The PDK used here is ASAP7 with modified .lib files: the timing, capacitance and power values were changed, while the .lef, .gds and wire RC files are unchanged. All results below are for the modified .lib, and differ from what the original PDK gives.

$ cat config.mk
export PLATFORM = asap7
export DESIGN_NAME = superalu_share_sched_flat
export DESIGN_NICKNAME = d
export VERILOG_FILES = /design/src/rtl/superalu_share_sched_pkg.sv /design/src/rtl/superalu_share_sched_if.sv /design/src/rtl/superalu_share_sched_rr_arbiter_onehot.sv /design/src/rtl/superalu_share_sched.sv /design/src/flat_wrapper.sv
export SDC_FILE = /design/constraint.sdc
export NUM_CORES = 1
export LEC_CHECK = 0
export ABC_AREA = 1
export BC_NLDM_LIB_FILES = /design/modified/asap7sc7p5t_AO_RVT_FF_nldm_211120.lib /design/modified/asap7sc7p5t_INVBUF_RVT_FF_nldm_220122.lib /design/modified/asap7sc7p5t_OA_RVT_FF_nldm_211120.lib /design/modified/asap7sc7p5t_SIMPLE_RVT_FF_nldm_211120.lib /design/modified/asap7sc7p5t_SEQ_RVT_FF_nldm_220123.lib
export BUFFER_PORTS_ARGS = -buffer_cell BUFx2_ASAP7_75t_R
export CAP_MARGIN = 20
export CORE_UTILIZATION = 47
export CORNER = BC
export DETAILED_ROUTE_END_ITERATION = 10
export PLACE_DENSITY_LB_ADDON = 0.3
export SLEW_MARGIN = 10
export SYNTH_ARGS = -nofsm -noshare
export SYNTH_HDL_FRONTEND = slang
export SYNTH_SLANG_ARGS = --single-unit
$ cat constraint.sdc
# times in ps, capacitances in fF
create_clock -name CLK -period 185 [get_ports CLK]
set_clock_uncertainty 10 [all_clocks]
set_input_delay 27.75 -clock CLK [delete_from_list [all_inputs] [get_ports CLK]]
set_output_delay 27.75 -clock CLK [all_outputs]
set_load 1 [all_outputs]
$ cat src/rtl/superalu_share_sched_pkg.sv
// Shared constants and types for the super ALU share scheduler.
// Holds the op code map, FSM state encoding and default watchdog length.
package superalu_share_sched_pkg;

  localparam logic [2:0] SUPERALU_OP_MUL    = 3'b001;
  localparam logic [2:0] SUPERALU_OP_DIV    = 3'b010;
  localparam logic [2:0] SUPERALU_OP_SQRT   = 3'b011;
  localparam logic [2:0] SUPERALU_OP_CORDIC = 3'b100;

  localparam int unsigned SUPERALU_DEF_TIMEOUT = 64;

  typedef enum logic [1:0] {
    StIdle,
    StStart,
    StWait,
    StResp
  } sched_state_e;

endpackage

$ cat src/rtl/superalu_share_sched_if.sv
// Requester-side and ALU-side signals of the share scheduler.
// slave is the scheduler's view; master is the requesters plus ALU.
interface superalu_share_sched_if #(
  parameter int unsigned NUM_REQ    = 2,
  parameter int unsigned DATA_WIDTH = 16,
  parameter int unsigned OP_WIDTH   = 3
);
  logic [NUM_REQ-1:0]            REQ;
  logic [NUM_REQ*OP_WIDTH-1:0]   REQ_OP;
  logic [NUM_REQ*DATA_WIDTH-1:0] REQ_A;
  logic [NUM_REQ*DATA_WIDTH-1:0] REQ_B;
  logic [NUM_REQ-1:0]            GNT;
  logic [NUM_REQ-1:0]            ACK;
  logic [DATA_WIDTH-1:0]         RES_A;
  logic [DATA_WIDTH-1:0]         RES_B;
  logic                          ERR;
  logic                          BUSY;
  logic                          ALU_START;
  logic                          ALU_ABORT;
  logic [OP_WIDTH-1:0]           ALU_OP;
  logic [DATA_WIDTH-1:0]         ALU_A;
  logic [DATA_WIDTH-1:0]         ALU_B;
  logic                          ALU_DONE;
  logic [DATA_WIDTH-1:0]         ALU_FOUT;
  logic [DATA_WIDTH-1:0]         ALU_POUT;

  modport slave (
    input  REQ, REQ_OP, REQ_A, REQ_B, ALU_DONE, ALU_FOUT, ALU_POUT,
    output GNT, ACK, RES_A, RES_B, ERR, BUSY, ALU_START, ALU_ABORT, ALU_OP, ALU_A, ALU_B
  );

  modport master (
    output REQ, REQ_OP, REQ_A, REQ_B, ALU_DONE, ALU_FOUT, ALU_POUT,
    input  GNT, ACK, RES_A, RES_B, ERR, BUSY, ALU_START, ALU_ABORT, ALU_OP, ALU_A, ALU_B
  );

endinterface

$ cat src/rtl/superalu_share_sched_rr_arbiter_onehot.sv
// Combinational round-robin arbiter: searches from ptr_i+1 with wraparound
// and returns a one-hot winner (all zero when nothing requests).
module superalu_share_sched_rr_arbiter_onehot #(
  parameter int unsigned NUM_REQ = 2,
  localparam int unsigned PtrW   = $clog2(NUM_REQ)
) (
  input  logic [NUM_REQ-1:0] req_i,
  input  logic [PtrW-1:0]    ptr_i,
  output logic [NUM_REQ-1:0] gnt_o
);

  logic            found;
  logic [PtrW-1:0] idx;

  always_comb begin
    gnt_o = '0;
    found = 1'b0;
    idx   = '0;
    for (int unsigned i = 1; i <= NUM_REQ; i++) begin
      idx = PtrW'((32'(ptr_i) + i) % NUM_REQ);
      if (!found && req_i[idx]) begin
        gnt_o[idx] = 1'b1;
        found      = 1'b1;
      end
    end
  end

endmodule

$ cat src/rtl/superalu_share_sched.sv
// Shares one iterative super ALU between NUM_REQ requesters: round-robin grant,
// start/done sequencing, watchdog abort, and result return to the granted requester.
module superalu_share_sched
  import superalu_share_sched_pkg::*;
#(
  parameter int unsigned NUM_REQ    = 2,
  parameter int unsigned DATA_WIDTH = 16,
  parameter int unsigned OP_WIDTH   = 3,
  parameter int unsigned TIMEOUT    = SUPERALU_DEF_TIMEOUT
) (
  input logic                  CLK,
  input logic                  RST_N,
  superalu_share_sched_if.slave bus
);

  localparam int unsigned PtrW = $clog2(NUM_REQ);
  localparam int unsigned TmrW = $clog2(TIMEOUT) + 1;

  sched_state_e          state_q;
  logic [NUM_REQ-1:0]    gnt_q, ack_q, win;
  logic [PtrW-1:0]       ptr_q, win_idx, gnt_idx;
  logic [TmrW-1:0]       timer_q;
  logic [DATA_WIDTH-1:0] res_a_q, res_b_q, alu_a_q, alu_b_q;
  logic [OP_WIDTH-1:0]   alu_op_q, win_op;
  logic                  err_q, alu_start_q, alu_abort_q, op_valid, still_req;

  superalu_share_sched_rr_arbiter_onehot #(
    .NUM_REQ(NUM_REQ)
  ) u_arb (
    .req_i(bus.REQ),
    .ptr_i(ptr_q),
    .gnt_o(win)
  );

  always_comb begin
    win_idx = '0;
    gnt_idx = '0;
    for (int unsigned i = 0; i < NUM_REQ; i++) begin
      if (win[i])   win_idx = PtrW'(i);
      if (gnt_q[i]) gnt_idx = PtrW'(i);
    end
  end

  assign win_op    = bus.REQ_OP[32'(win_idx)*OP_WIDTH +: OP_WIDTH];
  assign op_valid  = (win_op == OP_WIDTH'(SUPERALU_OP_MUL))  ||
                     (win_op == OP_WIDTH'(SUPERALU_OP_DIV))  ||
                     (win_op == OP_WIDTH'(SUPERALU_OP_SQRT)) ||
                     (win_op == OP_WIDTH'(SUPERALU_OP_CORDIC));
  // A requester that dropped REQ mid-transaction gets neither ACK nor new results.
  assign still_req = |(gnt_q & bus.REQ);

  always_ff @(posedge CLK or negedge RST_N) begin
    if (!RST_N) begin
      state_q     <= StIdle;
      ptr_q       <= PtrW'(NUM_REQ - 1);
      gnt_q       <= '0;
      ack_q       <= '0;
      timer_q     <= '0;
      res_a_q     <= '0;
      res_b_q     <= '0;
      err_q       <= 1'b0;
      alu_start_q <= 1'b0;
      alu_abort_q <= 1'b0;
      alu_op_q    <= '0;
      alu_a_q     <= '0;
      alu_b_q     <= '0;
    end else begin
      ack_q       <= '0;
      alu_start_q <= 1'b0;
      alu_abort_q <= 1'b0;
      unique case (state_q)
        StIdle: begin
          if (|bus.REQ) begin
            gnt_q    <= win;
            alu_op_q <= win_op;
            alu_a_q  <= bus.REQ_A[32'(win_idx)*DATA_WIDTH +: DATA_WIDTH];
            alu_b_q  <= bus.REQ_B[32'(win_idx)*DATA_WIDTH +: DATA_WIDTH];
            if (op_valid) begin
              state_q     <= StStart;
              alu_start_q <= 1'b1;
              timer_q     <= '0;
            end else begin
              state_q <= StResp;
              ack_q   <= win;
              err_q   <= 1'b1;
              res_a_q <= '0;
              res_b_q <= '0;
            end
          end
        end
        StStart: begin
          timer_q <= timer_q + 1'b1;
          state_q <= StWait;
        end
        StWait: begin
          timer_q <= timer_q + 1'b1;
          if (bus.ALU_DONE) begin
            state_q <= StResp;
            if (still_req) begin
              ack_q   <= gnt_q;
              err_q   <= 1'b0;
              res_a_q <= bus.ALU_FOUT;
              res_b_q <= bus.ALU_POUT;
            end
          end else if (timer_q == TmrW'(TIMEOUT - 1)) begin
            state_q     <= StResp;
            alu_abort_q <= 1'b1;
            if (still_req) begin
              ack_q   <= gnt_q;
              err_q   <= 1'b1;
              res_a_q <= '0;
              res_b_q <= '0;
            end
          end
        end
        StResp: begin
          ptr_q   <= gnt_idx;
          gnt_q   <= '0;
          state_q <= StIdle;
        end
        default: state_q <= StIdle;
      endcase
    end
  end

  assign bus.GNT       = gnt_q;
  assign bus.ACK       = ack_q;
  assign bus.RES_A     = res_a_q;
  assign bus.RES_B     = res_b_q;
  assign bus.ERR       = err_q;
  assign bus.BUSY      = (state_q != StIdle);
  assign bus.ALU_START = alu_start_q;
  assign bus.ALU_ABORT = alu_abort_q;
  assign bus.ALU_OP    = alu_op_q;
  assign bus.ALU_A     = alu_a_q;
  assign bus.ALU_B     = alu_b_q;

endmodule

$ cat src/flat_wrapper.sv
// flat-port wrapper written by rule: the top's interface ports become plain ports
module superalu_share_sched_flat import superalu_share_sched_pkg::*;
#(
  parameter int unsigned NUM_REQ    = 2,
  parameter int unsigned DATA_WIDTH = 16,
  parameter int unsigned OP_WIDTH   = 3,
  parameter int unsigned TIMEOUT    = SUPERALU_DEF_TIMEOUT
)
  (CLK, RST_N, bus_REQ, bus_REQ_OP, bus_REQ_A, bus_REQ_B, bus_ALU_DONE, bus_ALU_FOUT, bus_ALU_POUT, bus_GNT, bus_ACK, bus_RES_A, bus_RES_B, bus_ERR, bus_BUSY, bus_ALU_START, bus_ALU_ABORT, bus_ALU_OP, bus_ALU_A, bus_ALU_B);
  superalu_share_sched_if #(.NUM_REQ(NUM_REQ), .DATA_WIDTH(DATA_WIDTH), .OP_WIDTH(OP_WIDTH)) bus_i ();
  input logic CLK;
  input logic RST_N;
  input wire logic [$bits(bus_i.REQ)-1:0] bus_REQ;
  input wire logic [$bits(bus_i.REQ_OP)-1:0] bus_REQ_OP;
  input wire logic [$bits(bus_i.REQ_A)-1:0] bus_REQ_A;
  input wire logic [$bits(bus_i.REQ_B)-1:0] bus_REQ_B;
  input wire logic [$bits(bus_i.ALU_DONE)-1:0] bus_ALU_DONE;
  input wire logic [$bits(bus_i.ALU_FOUT)-1:0] bus_ALU_FOUT;
  input wire logic [$bits(bus_i.ALU_POUT)-1:0] bus_ALU_POUT;
  output wire logic [$bits(bus_i.GNT)-1:0] bus_GNT;
  output wire logic [$bits(bus_i.ACK)-1:0] bus_ACK;
  output wire logic [$bits(bus_i.RES_A)-1:0] bus_RES_A;
  output wire logic [$bits(bus_i.RES_B)-1:0] bus_RES_B;
  output wire logic [$bits(bus_i.ERR)-1:0] bus_ERR;
  output wire logic [$bits(bus_i.BUSY)-1:0] bus_BUSY;
  output wire logic [$bits(bus_i.ALU_START)-1:0] bus_ALU_START;
  output wire logic [$bits(bus_i.ALU_ABORT)-1:0] bus_ALU_ABORT;
  output wire logic [$bits(bus_i.ALU_OP)-1:0] bus_ALU_OP;
  output wire logic [$bits(bus_i.ALU_A)-1:0] bus_ALU_A;
  output wire logic [$bits(bus_i.ALU_B)-1:0] bus_ALU_B;
  assign bus_i.REQ = bus_REQ;
  assign bus_i.REQ_OP = bus_REQ_OP;
  assign bus_i.REQ_A = bus_REQ_A;
  assign bus_i.REQ_B = bus_REQ_B;
  assign bus_i.ALU_DONE = bus_ALU_DONE;
  assign bus_i.ALU_FOUT = bus_ALU_FOUT;
  assign bus_i.ALU_POUT = bus_ALU_POUT;
  assign bus_GNT = bus_i.GNT;
  assign bus_ACK = bus_i.ACK;
  assign bus_RES_A = bus_i.RES_A;
  assign bus_RES_B = bus_i.RES_B;
  assign bus_ERR = bus_i.ERR;
  assign bus_BUSY = bus_i.BUSY;
  assign bus_ALU_START = bus_i.ALU_START;
  assign bus_ALU_ABORT = bus_i.ALU_ABORT;
  assign bus_ALU_OP = bus_i.ALU_OP;
  assign bus_ALU_A = bus_i.ALU_A;
  assign bus_ALU_B = bus_i.ALU_B;
  superalu_share_sched #(.NUM_REQ(NUM_REQ), .DATA_WIDTH(DATA_WIDTH), .OP_WIDTH(OP_WIDTH), .TIMEOUT(TIMEOUT)) u_core (.CLK(CLK), .RST_N(RST_N), .bus(bus_i));
endmodule
$ cat asap7_excerpts/config.mk
# From asap7/config.mk (excerpt)
# The design's config.mk overrides what is set with ?=.
export DONT_USE_CELLS          = *x1p*_ASAP7* *xp*_ASAP7*
export DONT_USE_CELLS          += SDF* ICG*
export PLACE_DENSITY ?= 0.60
export MIN_ROUTING_LAYER       ?= M2
export MIN_CLK_ROUTING_LAYER   ?= M4
export MAX_ROUTING_LAYER       ?= M7
$ cat asap7_excerpts/tech.lef
# From asap7/lef/asap7_tech_1x_201209.lef (excerpt)
LAYER M1
  TYPE ROUTING ;
  DIRECTION VERTICAL ;
  PITCH 0.036 ;
  WIDTH 0.018 ;
END M1
LAYER M2
  TYPE ROUTING ;
  DIRECTION HORIZONTAL ;
  WIDTH 0.018 ;
  PITCH 0.045 0.036 ;
END M2
LAYER M3
  TYPE ROUTING ;
  DIRECTION VERTICAL ;
  PITCH 0.036 ;
  WIDTH 0.018 ;
END M3
LAYER M4
  TYPE ROUTING ;
  DIRECTION HORIZONTAL ;
  PITCH 0.048 ;
  WIDTH 0.024 ;
END M4
LAYER M5
  TYPE ROUTING ;
  DIRECTION VERTICAL ;
  PITCH 0.048 ;
  WIDTH 0.024 ;
END M5
LAYER M6
  TYPE ROUTING ;
  DIRECTION HORIZONTAL ;
  PITCH 0.064 ;
  WIDTH 0.032 ;
END M6
LAYER M7
  TYPE ROUTING ;
  DIRECTION VERTICAL ;
  PITCH 0.064 ;
  WIDTH 0.032 ;
  TYPE ROUTING ;
  DIRECTION VERTICAL ;
END M7
# From asap7/lef/asap7sc7p5t_28_R_1x_220121a.lef (excerpt)
SITE asap7sc7p5t
  CLASS CORE ;
  SIZE 0.054 BY 0.270 ;
END asap7sc7p5t
$ cat asap7_excerpts/setRC.tcl
# From asap7/setRC.tcl (excerpt)
# kohm/um and fF/um, for estimates until the routed wires are extracted.
set_layer_rc -layer M2 -resistance 4.62311E-02 -capacitance 1.84542E-01
set_layer_rc -layer M3 -resistance 3.63251E-02 -capacitance 1.53955E-01
set_layer_rc -layer M4 -resistance 2.03083E-02 -capacitance 1.89434E-01
set_layer_rc -layer M5 -resistance 1.93005E-02 -capacitance 1.71593E-01
set_layer_rc -layer M6 -resistance 1.18619E-02 -capacitance 1.76146E-01
set_layer_rc -layer M7 -resistance 1.25311E-02 -capacitance 1.47030E-01
set_wire_rc -signal -resistance 3.23151E-02 -capacitance 1.73323E-01
set_wire_rc -clock -resistance 5.13971E-02 -capacitance 1.44549E-01
$ cat asap7_excerpts/modified/cells.lib
/* modified .lib (not the original values) */
/* An excerpt, not the whole library; the values are the modified ones that the flow read. It holds,
   for a selection of cell families, the type with the most total area after synthesis. It also
   covers part of the worst setup path after layout. Delay tables are given for some arcs of that
   path, cut to the rows and columns near its slews and loads. Further tables are examples, with
   their first few index points only. All files have the units and conditions of the first.
   Everything else is left out. */
/* /design/modified/asap7sc7p5t_AO_RVT_FF_nldm_211120.lib (modified) */
library (asap7sc7p5t_AO_RVT_FF_nldm_211120) {
  delay_model : table_lookup;
  capacitive_load_unit (1,ff);
  leakage_power_unit : "1pW";
  time_unit : "1ps";
  voltage_unit : "1V";
  input_threshold_pct_fall : 50;
  input_threshold_pct_rise : 50;
  nom_voltage : 0.77;
  output_threshold_pct_fall : 50;
  output_threshold_pct_rise : 50;
  slew_lower_threshold_pct_fall : 10;
  slew_lower_threshold_pct_rise : 10;
  slew_upper_threshold_pct_fall : 90;
  slew_upper_threshold_pct_rise : 90;
  lu_table_template (delay_template_7x7_x1) {
    variable_1 : input_net_transition;
    variable_2 : total_output_net_capacitance;
  }
  cell (AO22x1_ASAP7_75t_R) {
    area : 0.13122;
    leakage_power () {
      value : 79.0654;
    }
    pin (Y) {
      direction : output;
      function : "(A1 * A2) + (B1 * B2)";
      max_capacitance : 46.08;
      timing () {
        related_pin : "A1";
        timing_sense : positive_unate;
        timing_type : combinational;
        cell_rise (delay_template_7x7_x1) {
          index_1 ("5, 10, 20");
          index_2 ("0.72, 1.44, 2.88");
          values ( \
            "14.0518, 16.2987, 20.176", \
            "14.9225, 17.1665, 21.0437", \
            "16.5675, 18.8222, 22.705" \
          );
        }
      }
    }
    pin (A1) {
      direction : input;
      capacitance : 0.340399;
    }
    pin (A2) {
      direction : input;
      capacitance : 0.369896;
    }
    pin (B1) {
      direction : input;
      capacitance : 0.360379;
    }
    pin (B2) {
      direction : input;
      capacitance : 0.382226;
    }
  }
}
/* /design/modified/asap7sc7p5t_INVBUF_RVT_FF_nldm_220122.lib (modified) */
library (asap7sc7p5t_INVBUF_RVT_FF_nldm_211120) {
  lu_table_template (delay_template_7x7_x1) {
    variable_1 : input_net_transition;
    variable_2 : total_output_net_capacitance;
  }
  power_lut_template (power_template_7x7_x1) {
    variable_1 : input_transition_time;
    variable_2 : total_output_net_capacitance;
  }
  cell (BUFx2_ASAP7_75t_R) {
    area : 0.0729;
    leakage_power () {
      value : 94.8067;
    }
    pin (Y) {
      direction : output;
      function : "A";
      max_capacitance : 92.16;
    }
    pin (A) {
      direction : input;
      capacitance : 0.571272;
    }
  }
  cell (BUFx6f_ASAP7_75t_R) {
    area : 0.1458;
    pin (Y) {
      direction : output;
      function : "A";
      max_capacitance : 184.32;
      timing () {
        related_pin : "A";
        timing_sense : positive_unate;
        timing_type : combinational;
        cell_fall (delay_template_7x7_x1) {
          index_1 ("10, 20");
          index_2 ("23.04, 46.08, 92.16");
          values ( \
            "21.6932, 30.5674, 48.0671", \
            "24.6186, 33.5163, 51.018" \
          );
        }
      }
    }
    pin (A) {
      direction : input;
      capacitance : 1.31983;
    }
  }
  cell (INVx1_ASAP7_75t_R) {
    area : 0.04374;
    leakage_power () {
      value : 22.5052;
    }
    pin (Y) {
      direction : output;
      function : "!A";
      max_capacitance : 46.08;
      timing () {
        related_pin : "A";
        timing_sense : negative_unate;
        timing_type : combinational;
        cell_rise (delay_template_7x7_x1) {
          index_1 ("5, 10, 20");
          index_2 ("0.72, 1.44, 2.88");
          values ( \
            "3.91253, 5.40021, 8.31334", \
            "5.02593, 6.66703, 9.56703", \
            "6.60162, 8.7815, 12.2165" \
          );
        }
      }
      internal_power () {
        related_pin : "A";
        rise_power (power_template_7x7_x1) {
          index_1 ("5, 10");
          index_2 ("0.72, 1.44, 2.88");
          values ( \
            "0.121769, 0.125411, 0.128399", \
            "0.117243, 0.119434, 0.121653" \
          );
        }
      }
    }
    pin (A) {
      direction : input;
      capacitance : 0.779436;
    }
  }
}
/* /design/modified/asap7sc7p5t_OA_RVT_FF_nldm_211120.lib (modified) */
library (asap7sc7p5t_OA_RVT_FF_nldm_211120) {
  lu_table_template (delay_template_7x7_x1) {
    variable_1 : input_net_transition;
    variable_2 : total_output_net_capacitance;
  }
  power_lut_template (power_template_7x7_x1) {
    variable_1 : input_transition_time;
    variable_2 : total_output_net_capacitance;
  }
  cell (OAI21x1_ASAP7_75t_R) {
    area : 0.11664;
    leakage_power () {
      value : 51.2818;
    }
    pin (Y) {
      direction : output;
      function : "(!A1 * !A2) + (!B)";
      max_capacitance : 46.08;
      timing () {
        related_pin : "A1";
        timing_sense : negative_unate;
        timing_type : combinational;
        cell_rise (delay_template_7x7_x1) {
          index_1 ("40, 80");
          index_2 ("0.72, 1.44");
          values ( \
            "10.6913, 12.8455", \
            "14.131, 16.9163" \
          );
        }
      }
      internal_power () {
        related_pin : "B";
        when : "(!A1 * A2)";
        rise_power (power_template_7x7_x1) {
          index_1 ("5, 10");
          index_2 ("0.72, 1.44, 2.88");
          values ( \
            "0.251065, 0.25592, 0.262672", \
            "0.245249, 0.248179, 0.254368" \
          );
        }
      }
    }
    pin (A1) {
      direction : input;
      capacitance : 0.9418;
    }
    pin (A2) {
      direction : input;
      capacitance : 0.819979;
    }
    pin (B) {
      direction : input;
      capacitance : 1.04796;
    }
  }
}
/* /design/modified/asap7sc7p5t_SIMPLE_RVT_FF_nldm_211120.lib (modified) */
library (asap7sc7p5t_SIMPLE_RVT_FF_nldm_250407) {
  lu_table_template (delay_template_7x7) {
    variable_1 : input_net_transition;
    variable_2 : total_output_net_capacitance;
  }
  cell (AND2x2_ASAP7_75t_R) {
    area : 0.08748;
    cell_leakage_power : 47.5225;
    leakage_power () {
      value : 47.5225;
    }
    pin (Y) {
      direction : output;
      function : "(A * B)";
      max_capacitance : 92.16;
    }
    pin (A) {
      direction : input;
      capacitance : 0.458077;
    }
    pin (B) {
      direction : input;
      capacitance : 0.467379;
    }
  }
  cell (AND3x1_ASAP7_75t_R) {
    area : 0.08748;
    pin (Y) {
      direction : output;
      function : "(A * B * C)";
      max_capacitance : 46.08;
      timing () {
        related_pin : "A";
        timing_sense : positive_unate;
        timing_type : combinational;
        cell_rise (delay_template_7x7) {
          index_1 ("5, 10, 20, 40, 80");
          index_2 ("1.44, 2.88, 5.76");
          values ( \
            "15.0987, 18.7031, 25.1783", \
            "16.1224, 19.7212, 26.2065", \
            "18.1859, 21.796, 28.2776", \
            "20.9717, 24.6749, 31.2877", \
            "24.9096, 28.5738, 35.1661" \
          );
        }
      }
    }
    pin (A) {
      direction : input;
      capacitance : 0.529191;
    }
    pin (B) {
      direction : input;
      capacitance : 0.496082;
    }
    pin (C) {
      direction : input;
      capacitance : 0.522788;
    }
  }
  cell (NAND2x1_ASAP7_75t_R) {
    area : 0.08748;
    cell_leakage_power : 53.3066;
    leakage_power () {
      value : 53.3066;
    }
    pin (Y) {
      direction : output;
      function : "(!A) + (!B)";
      max_capacitance : 46.08;
      timing () {
        related_pin : "A";
        timing_sense : negative_unate;
        timing_type : combinational;
        cell_rise (delay_template_7x7) {
          index_1 ("5, 10");
          index_2 ("0.72, 1.44, 2.88");
          values ( \
            "8.14269, 10.2451, 14.3318", \
            "9.86368, 11.9786, 16.0931" \
          );
        }
      }
    }
    pin (A) {
      direction : input;
      capacitance : 1.02503;
    }
    pin (B) {
      direction : input;
      capacitance : 1.02652;
    }
  }
  cell (NOR2x1_ASAP7_75t_R) {
    area : 0.08748;
    cell_leakage_power : 38.992;
    leakage_power () {
      value : 38.992;
    }
    pin (Y) {
      direction : output;
      function : "(!A * !B)";
      max_capacitance : 46.08;
    }
    pin (A) {
      direction : input;
      capacitance : 1.07855;
    }
    pin (B) {
      direction : input;
      capacitance : 1.09315;
    }
  }
  cell (NOR2x2_ASAP7_75t_R) {
    area : 0.1458;
    pin (Y) {
      direction : output;
      function : "(!A * !B)";
      max_capacitance : 92.16;
      timing () {
        related_pin : "B";
        timing_sense : negative_unate;
        timing_type : combinational;
        cell_rise (delay_template_7x7) {
          index_1 ("20, 40");
          index_2 ("1.44, 2.88, 5.76");
          values ( \
            "11.109, 14.4457, 19.848", \
            "13.9708, 18.2962, 25.368" \
          );
        }
      }
    }
    pin (A) {
      direction : input;
      capacitance : 2.08723;
    }
    pin (B) {
      direction : input;
      capacitance : 2.20431;
    }
  }
  cell (OR2x2_ASAP7_75t_R) {
    area : 0.08748;
    cell_leakage_power : 75.8273;
    leakage_power () {
      value : 75.8273;
    }
    pin (Y) {
      direction : output;
      function : "(A) + (B)";
      max_capacitance : 92.16;
      timing () {
        related_pin : "A";
        timing_sense : positive_unate;
        timing_type : combinational;
        cell_rise (delay_template_7x7) {
          index_1 ("5, 10, 20");
          index_2 ("1.44, 2.88, 5.76");
          values ( \
            "17.2833, 20.1332, 25.1572", \
            "19.1717, 22.0143, 27.0476", \
            "22.7309, 25.5734, 30.5934" \
          );
        }
      }
    }
    pin (A) {
      direction : input;
      capacitance : 0.620049;
    }
    pin (B) {
      direction : input;
      capacitance : 0.617805;
    }
  }
  cell (TIEHIx1_ASAP7_75t_R) {
    area : 0.04374;
    cell_leakage_power : 0.588095;
    leakage_power () {
      value : 0.588095;
    }
    pin (H) {
      direction : output;
      function : "1";
    }
  }
  cell (XOR2x2_ASAP7_75t_R) {
    area : 0.16038;
    cell_leakage_power : 145.102;
    leakage_power () {
      value : 145.102;
    }
    pin (Y) {
      direction : output;
      function : "(A * !B) + (!A * B)";
      max_capacitance : 92.16;
      timing () {
        related_pin : "A";
        timing_sense : non_unate;
        timing_type : combinational;
        cell_rise (delay_template_7x7) {
          index_1 ("5, 10");
          index_2 ("1.44, 2.88");
          values ( \
            "18.0726, 20.0952", \
            "19.2206, 21.2465" \
          );
        }
      }
    }
    pin (A) {
      direction : input;
      capacitance : 0.91616;
    }
    pin (B) {
      direction : input;
      capacitance : 0.995201;
    }
  }
}
/* /design/modified/asap7sc7p5t_SEQ_RVT_FF_nldm_220123.lib (modified) */
library (asap7sc7p5t_SEQ_RVT_FF_nldm_220123) {
  lu_table_template (delay_template_7x7) {
    variable_1 : input_net_transition;
    variable_2 : total_output_net_capacitance;
  }
  power_lut_template (passive_power_template_7x1) {
    variable_1 : input_transition_time;
  }
  cell (DFFASRHQNx1_ASAP7_75t_R) {
    area : 0.37908;
    leakage_power () {
      value : 116.309;
    }
    pin (QN) {
      direction : output;
      function : "IQN";
      max_capacitance : 46.08;
      timing () {
        related_pin : "CLK";
        timing_sense : non_unate;
        timing_type : rising_edge;
        cell_fall (delay_template_7x7) {
          index_1 ("10, 20");
          index_2 ("1.44, 2.88, 5.76");
          values ( \
            "33.1625, 38.1527, 45.7607", \
            "35.3714, 40.3683, 47.9767" \
          );
        }
      }
    }
    pin (CLK) {
      direction : input;
      capacitance : 0.508184;
      internal_power () {
        when : "(!D * !RESETN * !SETN * !QN)";
        rise_power (passive_power_template_7x1) {
          index_1 ("5, 10");
          values ( \
            "0.264255, 0.260431" \
          );
        }
      }
    }
    pin (D) {
      direction : input;
      capacitance : 0.629663;
    }
    pin (RESETN) {
      direction : input;
      capacitance : 0.810938;
    }
    pin (SETN) {
      direction : input;
      capacitance : 1.1761;
    }
    ff (IQN,IQNN) {
      clear : "!SETN";
      clocked_on : "CLK";
      next_state : "!D";
      preset : "!RESETN";
    }
  }
}
The following results are with the modified .lib, not the original.
Yosys cells after proc, flatten, opt, wreduce, memory -nomap -nowiden. Cells that the tools add are included.

Register bits after elaboration: 84. Latch bits: 0. RAM bits: 0. Bits in read-only memories: 0. Bits of input ports: 107. Output and inout bits: 75. Word-level logic and storage cells: 111. Memories: 0.

Add/sub/neg operators: 3. $mul: 1. Div/mod/pow operators: 0. Order comparisons: 4. Equal/unequal tests: 13. Shift-type cells: 3. Mux-type cells: 52. Bitwise logic cells: 2. Reduce and logical (&&, ||, !) cells: 20.

Operator list (count): $mux W16 (8); $pmux W16 S2 (2); $shiftx A32 B6 Y16 (2); $mux W2 (12); $mux W1 (21); $mux W7 (2); $pmux W7 S2 (1); $pmux W2 S2 (2); $pmux W2 S4 (1); $reduce_bool A2 Y1 (4); $add A7 B1 Y7 const B (1); $eq A7 B6 Y1 const B (1); $eq A3 B2 Y1 const B (2); $ne A2 B1 Y1 const B (3); $reduce_and A2 Y1 (3); $reduce_or A2 Y1 (3); $shiftx A6 B4 Y3 (1); $reduce_and A5 Y1 (1); $eq A2 B2 Y1 const B (2); $lt A1 B2 Y1 const B (2); $eq A3 B1 Y1 const B (1); $eq A3 B3 Y1 const B (1); $logic_and A1 B1 Y1 (3); $logic_or A1 B1 Y1 (3); other kinds (13) (16).

Depth between registers and ports, before layout.
Depth in word-level cells: 18. Gate-level depth with buffers: 11.

Modules after synthesis. A second synthesis with hierarchy kept.

Cells, all modules: 566. Area, all modules: 71.223 µm².

By module, submodules not included: superalu_share_sched (times used 1, cells each 561, area an instance 70.844 µm², seq. area each 31.843 µm²); superalu_share_sched_rr_arbiter_onehot (times used 1, cells each 5, area an instance 0.379 µm², seq. area each 0.000 µm²).

Least setup slack after synthesis. Ideal clock, no wire load.

Path type: flip-flop to flip-flop. From: register u_core.timer_q[0]. To: register u_core.err_q (netlist: u_core.bus.ERR). Data arrival time: 161.0 ps. Data required time: 163.3 ps. Slack: 2.4 ps. Stages on the path, launching flop included: 9. Path buffers: 1. Clock period less this slack: 182.6 ps. Cells stage by stage: DFFASRHQNx1 > NOR2x2 > AND3x1 > AND3x1 > OAI21x1 > INVx1 > OAI21x1 > BUFx6f > OAI21x1.

Cells in the longest elaborated chain, start to end: 3.

Ends and longest elaborated chain: start: declaration (line superalu_share_sched.sv:22) `logic [TmrW-1:0] timer_q;`; start signal: assignment (line superalu_share_sched.sv:92) `timer_q <= timer_q + 1'b1;`; start signal: assignment (line superalu_share_sched.sv:96) `timer_q <= timer_q + 1'b1;`; $eq A7 B6 Y1 (line superalu_share_sched.sv:105) `end else if (timer_q == TmrW'(TIMEOUT - 1)) begin`; $ne A3 B2 Y1 (no line); $reduce_and A5 Y1 (no line); end signal: assignment (line superalu_share_sched.sv:85) `err_q <= 1'b1;`; end signal: assignment (line superalu_share_sched.sv:101) `err_q <= 1'b0;`; end signal: assignment (line superalu_share_sched.sv:110) `err_q <= 1'b1;`; end: declaration (line superalu_share_sched.sv:25) `logic err_q, alu_start_q, alu_abort_q, op_valid, still_req;`.

Every way passes these cells. A chain may end at the register's enable or synchronous reset.

Worst setup path after layout.
From: register u_core.timer_q[1]. To: register u_core.res_a_q[0] (netlist: u_core.bus.RES_A[0]).

Cells in the longest elaborated chain, start to end: 3.

Ends and longest elaborated chain: $eq A7 B6 Y1 (line superalu_share_sched.sv:105); $ne A3 B2 Y1 (no line); $reduce_and A5 Y1 (no line); end signal: assignment (line superalu_share_sched.sv:102) `res_a_q <= bus.ALU_FOUT;`; end: declaration (line superalu_share_sched.sv:23) `logic [DATA_WIDTH-1:0] res_a_q, res_b_q, alu_a_q, alu_b_q;`.

Every way passes these cells.

Cells and area after synthesis, for the excerpt's cell types.
Cells by type: DFFASRHQNx1 (count 84, area of all instances 31.843 µm²); OAI21x1 (count 89, area of all instances 10.381 µm²); INVx1 (count 128, area of all instances 5.599 µm²); AO22x1 (count 33, area of all instances 4.330 µm²); AND2x2 (count 37, area of all instances 3.237 µm²); OR2x2 (count 33, area of all instances 2.887 µm²); BUFx2 (count 23, area of all instances 1.677 µm²); NAND2x1 (count 12, area of all instances 1.050 µm²); NOR2x1 (count 10, area of all instances 0.875 µm²); XOR2x2 (count 4, area of all instances 0.642 µm²); BUFx6f (count 4, area of all instances 0.583 µm²); AND3x1 (count 6, area of all instances 0.525 µm²); NOR2x2 (count 1, area of all instances 0.146 µm²); TIEHIx1 (count 1, area of all instances 0.044 µm²); other types (9) (count 58, area of all instances 5.963 µm²); total (count 523, area of all instances 69.780 µm²).

Cell delays on the worst setup path of the routed design. Loads are pin plus wire capacitance. Wire resistance can move a delay away from a plain table lookup.

Path type: flip-flop to flip-flop. Launch clock arrival: 45.3 ps.

Arcs: DFFASRHQNx1 (pins CLK to QN, transitions rise to fall, wire delay to the input 0.0 ps, input slew 17.9 ps, load 4.33 fF, cell delay 43.6 ps, output arrival 88.9 ps); NOR2x2 (pins B to Y, transitions fall to rise, wire delay to the input 0.3 ps, input slew 28.1 ps, load 3.72 fF, cell delay 17.6 ps, output arrival 106.7 ps); AND3x1 (pins A to Y, transitions rise to rise, wire delay to the input 0.5 ps, input slew 23.6 ps, load 2.06 fF, cell delay 20.2 ps, output arrival 127.5 ps); AND3x1 (pins A to Y, transitions rise to rise, wire delay to the input 0.1 ps, input slew 14.0 ps, load 2.78 fF, cell delay 20.2 ps, output arrival 147.8 ps); OAI21x1 (pins A2 to Y, transitions rise to fall, wire delay to the input 0.2 ps, input slew 17.3 ps, load 2.47 fF, cell delay 8.4 ps, output arrival 156.4 ps); BUFx6f (pins A to Y, transitions fall to fall, wire delay to the input 0.3 ps, input slew 12.2 ps, load 36.79 fF, cell delay 18.3 ps, output arrival 175.0 ps); OAI21x1 (pins A1 to Y, transitions fall to rise, wire delay to the input 21.2 ps, input slew 72.6 ps, load 1.25 fF, cell delay 15.4 ps, output arrival 211.6 ps); OAI21x1 (pins B to Y, transitions rise to fall, wire delay to the input 0.1 ps, input slew 17.9 ps, load 0.71 fF, cell delay 6.5 ps, output arrival 218.2 ps).

Data arrival time: 218.3 ps. Data required time: 217.0 ps. Slack: -1.3 ps.

The following results are with the modified .lib, not the original.
==> impl_metrics.ini <==
[status]
status = finished with violations
violations = setup timing

[yosys]
syn_inst = 523
netlist_top_cells_count = 128 x INVx1, 89 x OAI21x1, 84 x DFFASRHQNx1, 37 x AND2x2
synth-seq-cells = 84
yosys-top-cells-area = DFFASRHQNx1 46%, OAI21x1 15%, INVx1 8.0%
yosysWarnings = 1
synth_most_common_cell = INVx1
synth_area_um2 = 69.8
ys.flop_type = DFFASRHQNx1
yosysTopAreaCellShare_pct = 45.6
seq_area_frac_synth_pct = 45.6
synth_largest_area_cell = DFFASRHQNx1
ys_types = 23
synth-async-reset-ratio_pct = 100
avgSynthCellArea_um2 = 0.133

[detailed_routing]
remaining_drc_errors = 0
drtAntennaViolNets = 0
wirelength_um = 1780
vias_per_cell = 5.98
first_pass_iters = 4
drt_iter0_drc = 129
avgRoutedWirePerCell_um = 1.74
dr_total_vias = 6110
wl_m4_um = 210
wl_m3_um = 875
drt-m2-wl_um = 586

[final_layout]
final_cells = 1021
final_net_count = 1036
syn2layout_area_growth_pct = 44.6
drive_gt1_share_pct = 50.2
diodes = 0

[critical_path]
cp-start-kind = flop
rr_endpoint = u_core.bus.RES_A[0]$_DFFE_PN0P_
r2r_start = u_core.timer_q[1]$_DFFE_PN0P_
reg2reg_depth = 7
critPathCaptureType = flop
worstPathMaxFanout = 34
critical_path_arrival_ps = 218
criticalPathCategory = reg -> reg
r2r_setup_slack_ps = -1
required_ps = 217

[place]
dp_cells = 874
numPortBuffers = 181
place.gp.congestion = 0.572
hpwlAfterDp_um = 1250

[timing]
whs_ps = 2.80
fin_crit_sh_pct = 101
worst_pin_slew_ps = 80.3
fin_tns_setup_ps = -5.11
rsz0062_at_grt = false
slew_viol_final = 0
finalHoldViolCount = 0
post-route-min-period_ps = 186
relSlewSlack_pct = 74.9
fmax_ghz = 5.37
setup_violations = 8
setup_ws_ps = -1.26

[hold_path]
hold_depth = 3
min_to = u_core.bus.ALU_A[4]$_DFFE_PN0P_
hp-class = in -> reg
min_from = bus_REQ_A[4]

[floorplan]
coreArea_um2 = 144
num_rows = 44
io_pins = 182
die_area_um2 = 201
dieHeight_um = 14.2
start_util_pct = 48.3
fp.dieW_um = 14.2

[clocking]
root_buffer = BUFx4
cts.clk_slew.worst_paths_ps = 18
htreeDepth = 3
cts.sink_count = 84
clk_path_buf_depth = 2
clk_latency_ps = 46
cts_made_buffers = 9
cts_tree = built

[global_routing]
grt_usage_pct = 10.7
use_m2_pct = 22.5
grt_pass1_wl_um = 2750
busiest_layer = M2
grt_overflow = 0
grt_pass1_vias = 5923
use_m3_pct = 21.8
m4_usage_pct = 3.65
grt_max_degree = 41

[power]
leakagePower_uw = 0.0412
max-vdd-ir-drop_mv = 7.58
p_total_uw = 2620
powerDensity_nw_per_um2 = 26000

[flow_run]
maxCapViolCount = 0
[registers in the layout, summed over array words and instances, names as in the netlist]
signal	count
u_core.bus.RES_B	16
u_core.bus.ALU_ABORT	1
u_core.bus.ALU_START	1
u_core.bus.ACK	2
u_core.state_q	2
u_core.timer_q	7
u_core.ptr_q	1
u_core.bus.ALU_B	16
u_core.bus.ALU_OP	3
u_core.bus.ERR	1
u_core.bus.RES_A	16
u_core.bus.ALU_A	16
u_core.bus.GNT	2
[worst max-delay path: stages (launching register included)]
cell and delay [ps]:
DFFASRHQNx1 44, NOR2x2 18, AND3x1 20, AND3x1 20
OAI21x1 8, BUFx6f 18, OAI21x1 15, OAI21x1 7
[how the worst max path moves through the flow]
stage	startpoint	endpoint	slack, ps	cells past startpoint
finish	u_core.timer_q[1]$_DFFE_PN0P_	u_core.bus.RES_A[0]$_DFFE_PN0P_	-1	7
floorplan	u_core.timer_q[0]$_DFFE_PN0P_	u_core.bus.ERR$_DFFE_PN0P_	2	8
global placement	bus_REQ[0]	u_core.bus.RES_A[11]$_DFFE_PN0P_	-0.1	11
detailed placement	bus_REQ[0]	u_core.bus.RES_B[15]$_DFFE_PN0P_	-2	11
global route	u_core.state_q[0]$_DFFE_PN0P_	bus_BUSY	1	3
CTS	u_core.ptr_q$_DFFE_PN1P_	u_core.bus.ALU_B[3]$_DFFE_PN0P_	4	7
[layout make-up]
type	count	area, um2
Clock buffer	11	1.31
Clock inverter	4	0.262
Fill cell	708	43.4
Inverter	131	5.79
Multi-Input combinational cell	279	29.8
Sequential cell	84	31.8
Tap cell	88	2.57
Tie cell	84	3.67
Timing Repair Buffer	340	25.7
[routing by layer]
metal	vias up	part of all wire (%)
M5	0	6.0
M1	2357	-
M4	111	12
M7	-	0
M6	0	0
M2	3179	33
M3	463	49
[power breakdown]
group          leakage, uW  switching [uW]  internal [uW]
clock network      0.00126             239            108
registers          0.00559             113            728
logic               0.0343             895            540
total               0.0412            1250           1380
[stage by stage]
step	utilization, %	instance area [um2]	worst slack (ps)
floorplan	-	73.4	2.37
global placement	62.1	89.7	-0.0993
detailed placement	62.1	89.7	-1.69
CTS	68.4	98.7	4.30
global route	69.9	101	0.987
finish	69.9	101	-1.26
[repair_timing]
item | 4_1_cts | 5_1_grt
pin swaps | 0 | 1
hold buffers | 100 | 29
gates resized for setup | 0 | 0
gates cloned | 0 | 1
hold endpoints to repair | 77 | 29
setup endpoints to repair | 1 | 39
setup buffers | 2 | 0
[kinds of logic after synthesis]
| kind of cell | count (synthesis) | share of synthesized area, % |
|---|---|---|
| AOI/OAI and AO/OA | 173 | 28.7 |
| and+or+nand+nor | 100 | 12.7 |
| xor gates and xnor gates | 5 | 1.15 |
| buffers and inverters | 160 | 11.8 |
| DFF | 84 | 45.6 |
| other | 1 | 0.0627 |
[placed cells by master (no fill, tap or decap), drive strengths merged]
cell type,instances
AND2,37
AND3,6
AO21,11
AO22,33
AOI21,2
BUF,351
DFFASRHQN,84
INV,135
NAND2,13
NOR2,11
OA21,33
OAI21,90
OAI22,5
OR2,33
TIEHI,84
XNOR2,1
XOR2,4
No activity file was read; power rests on OpenSTA's default activity.
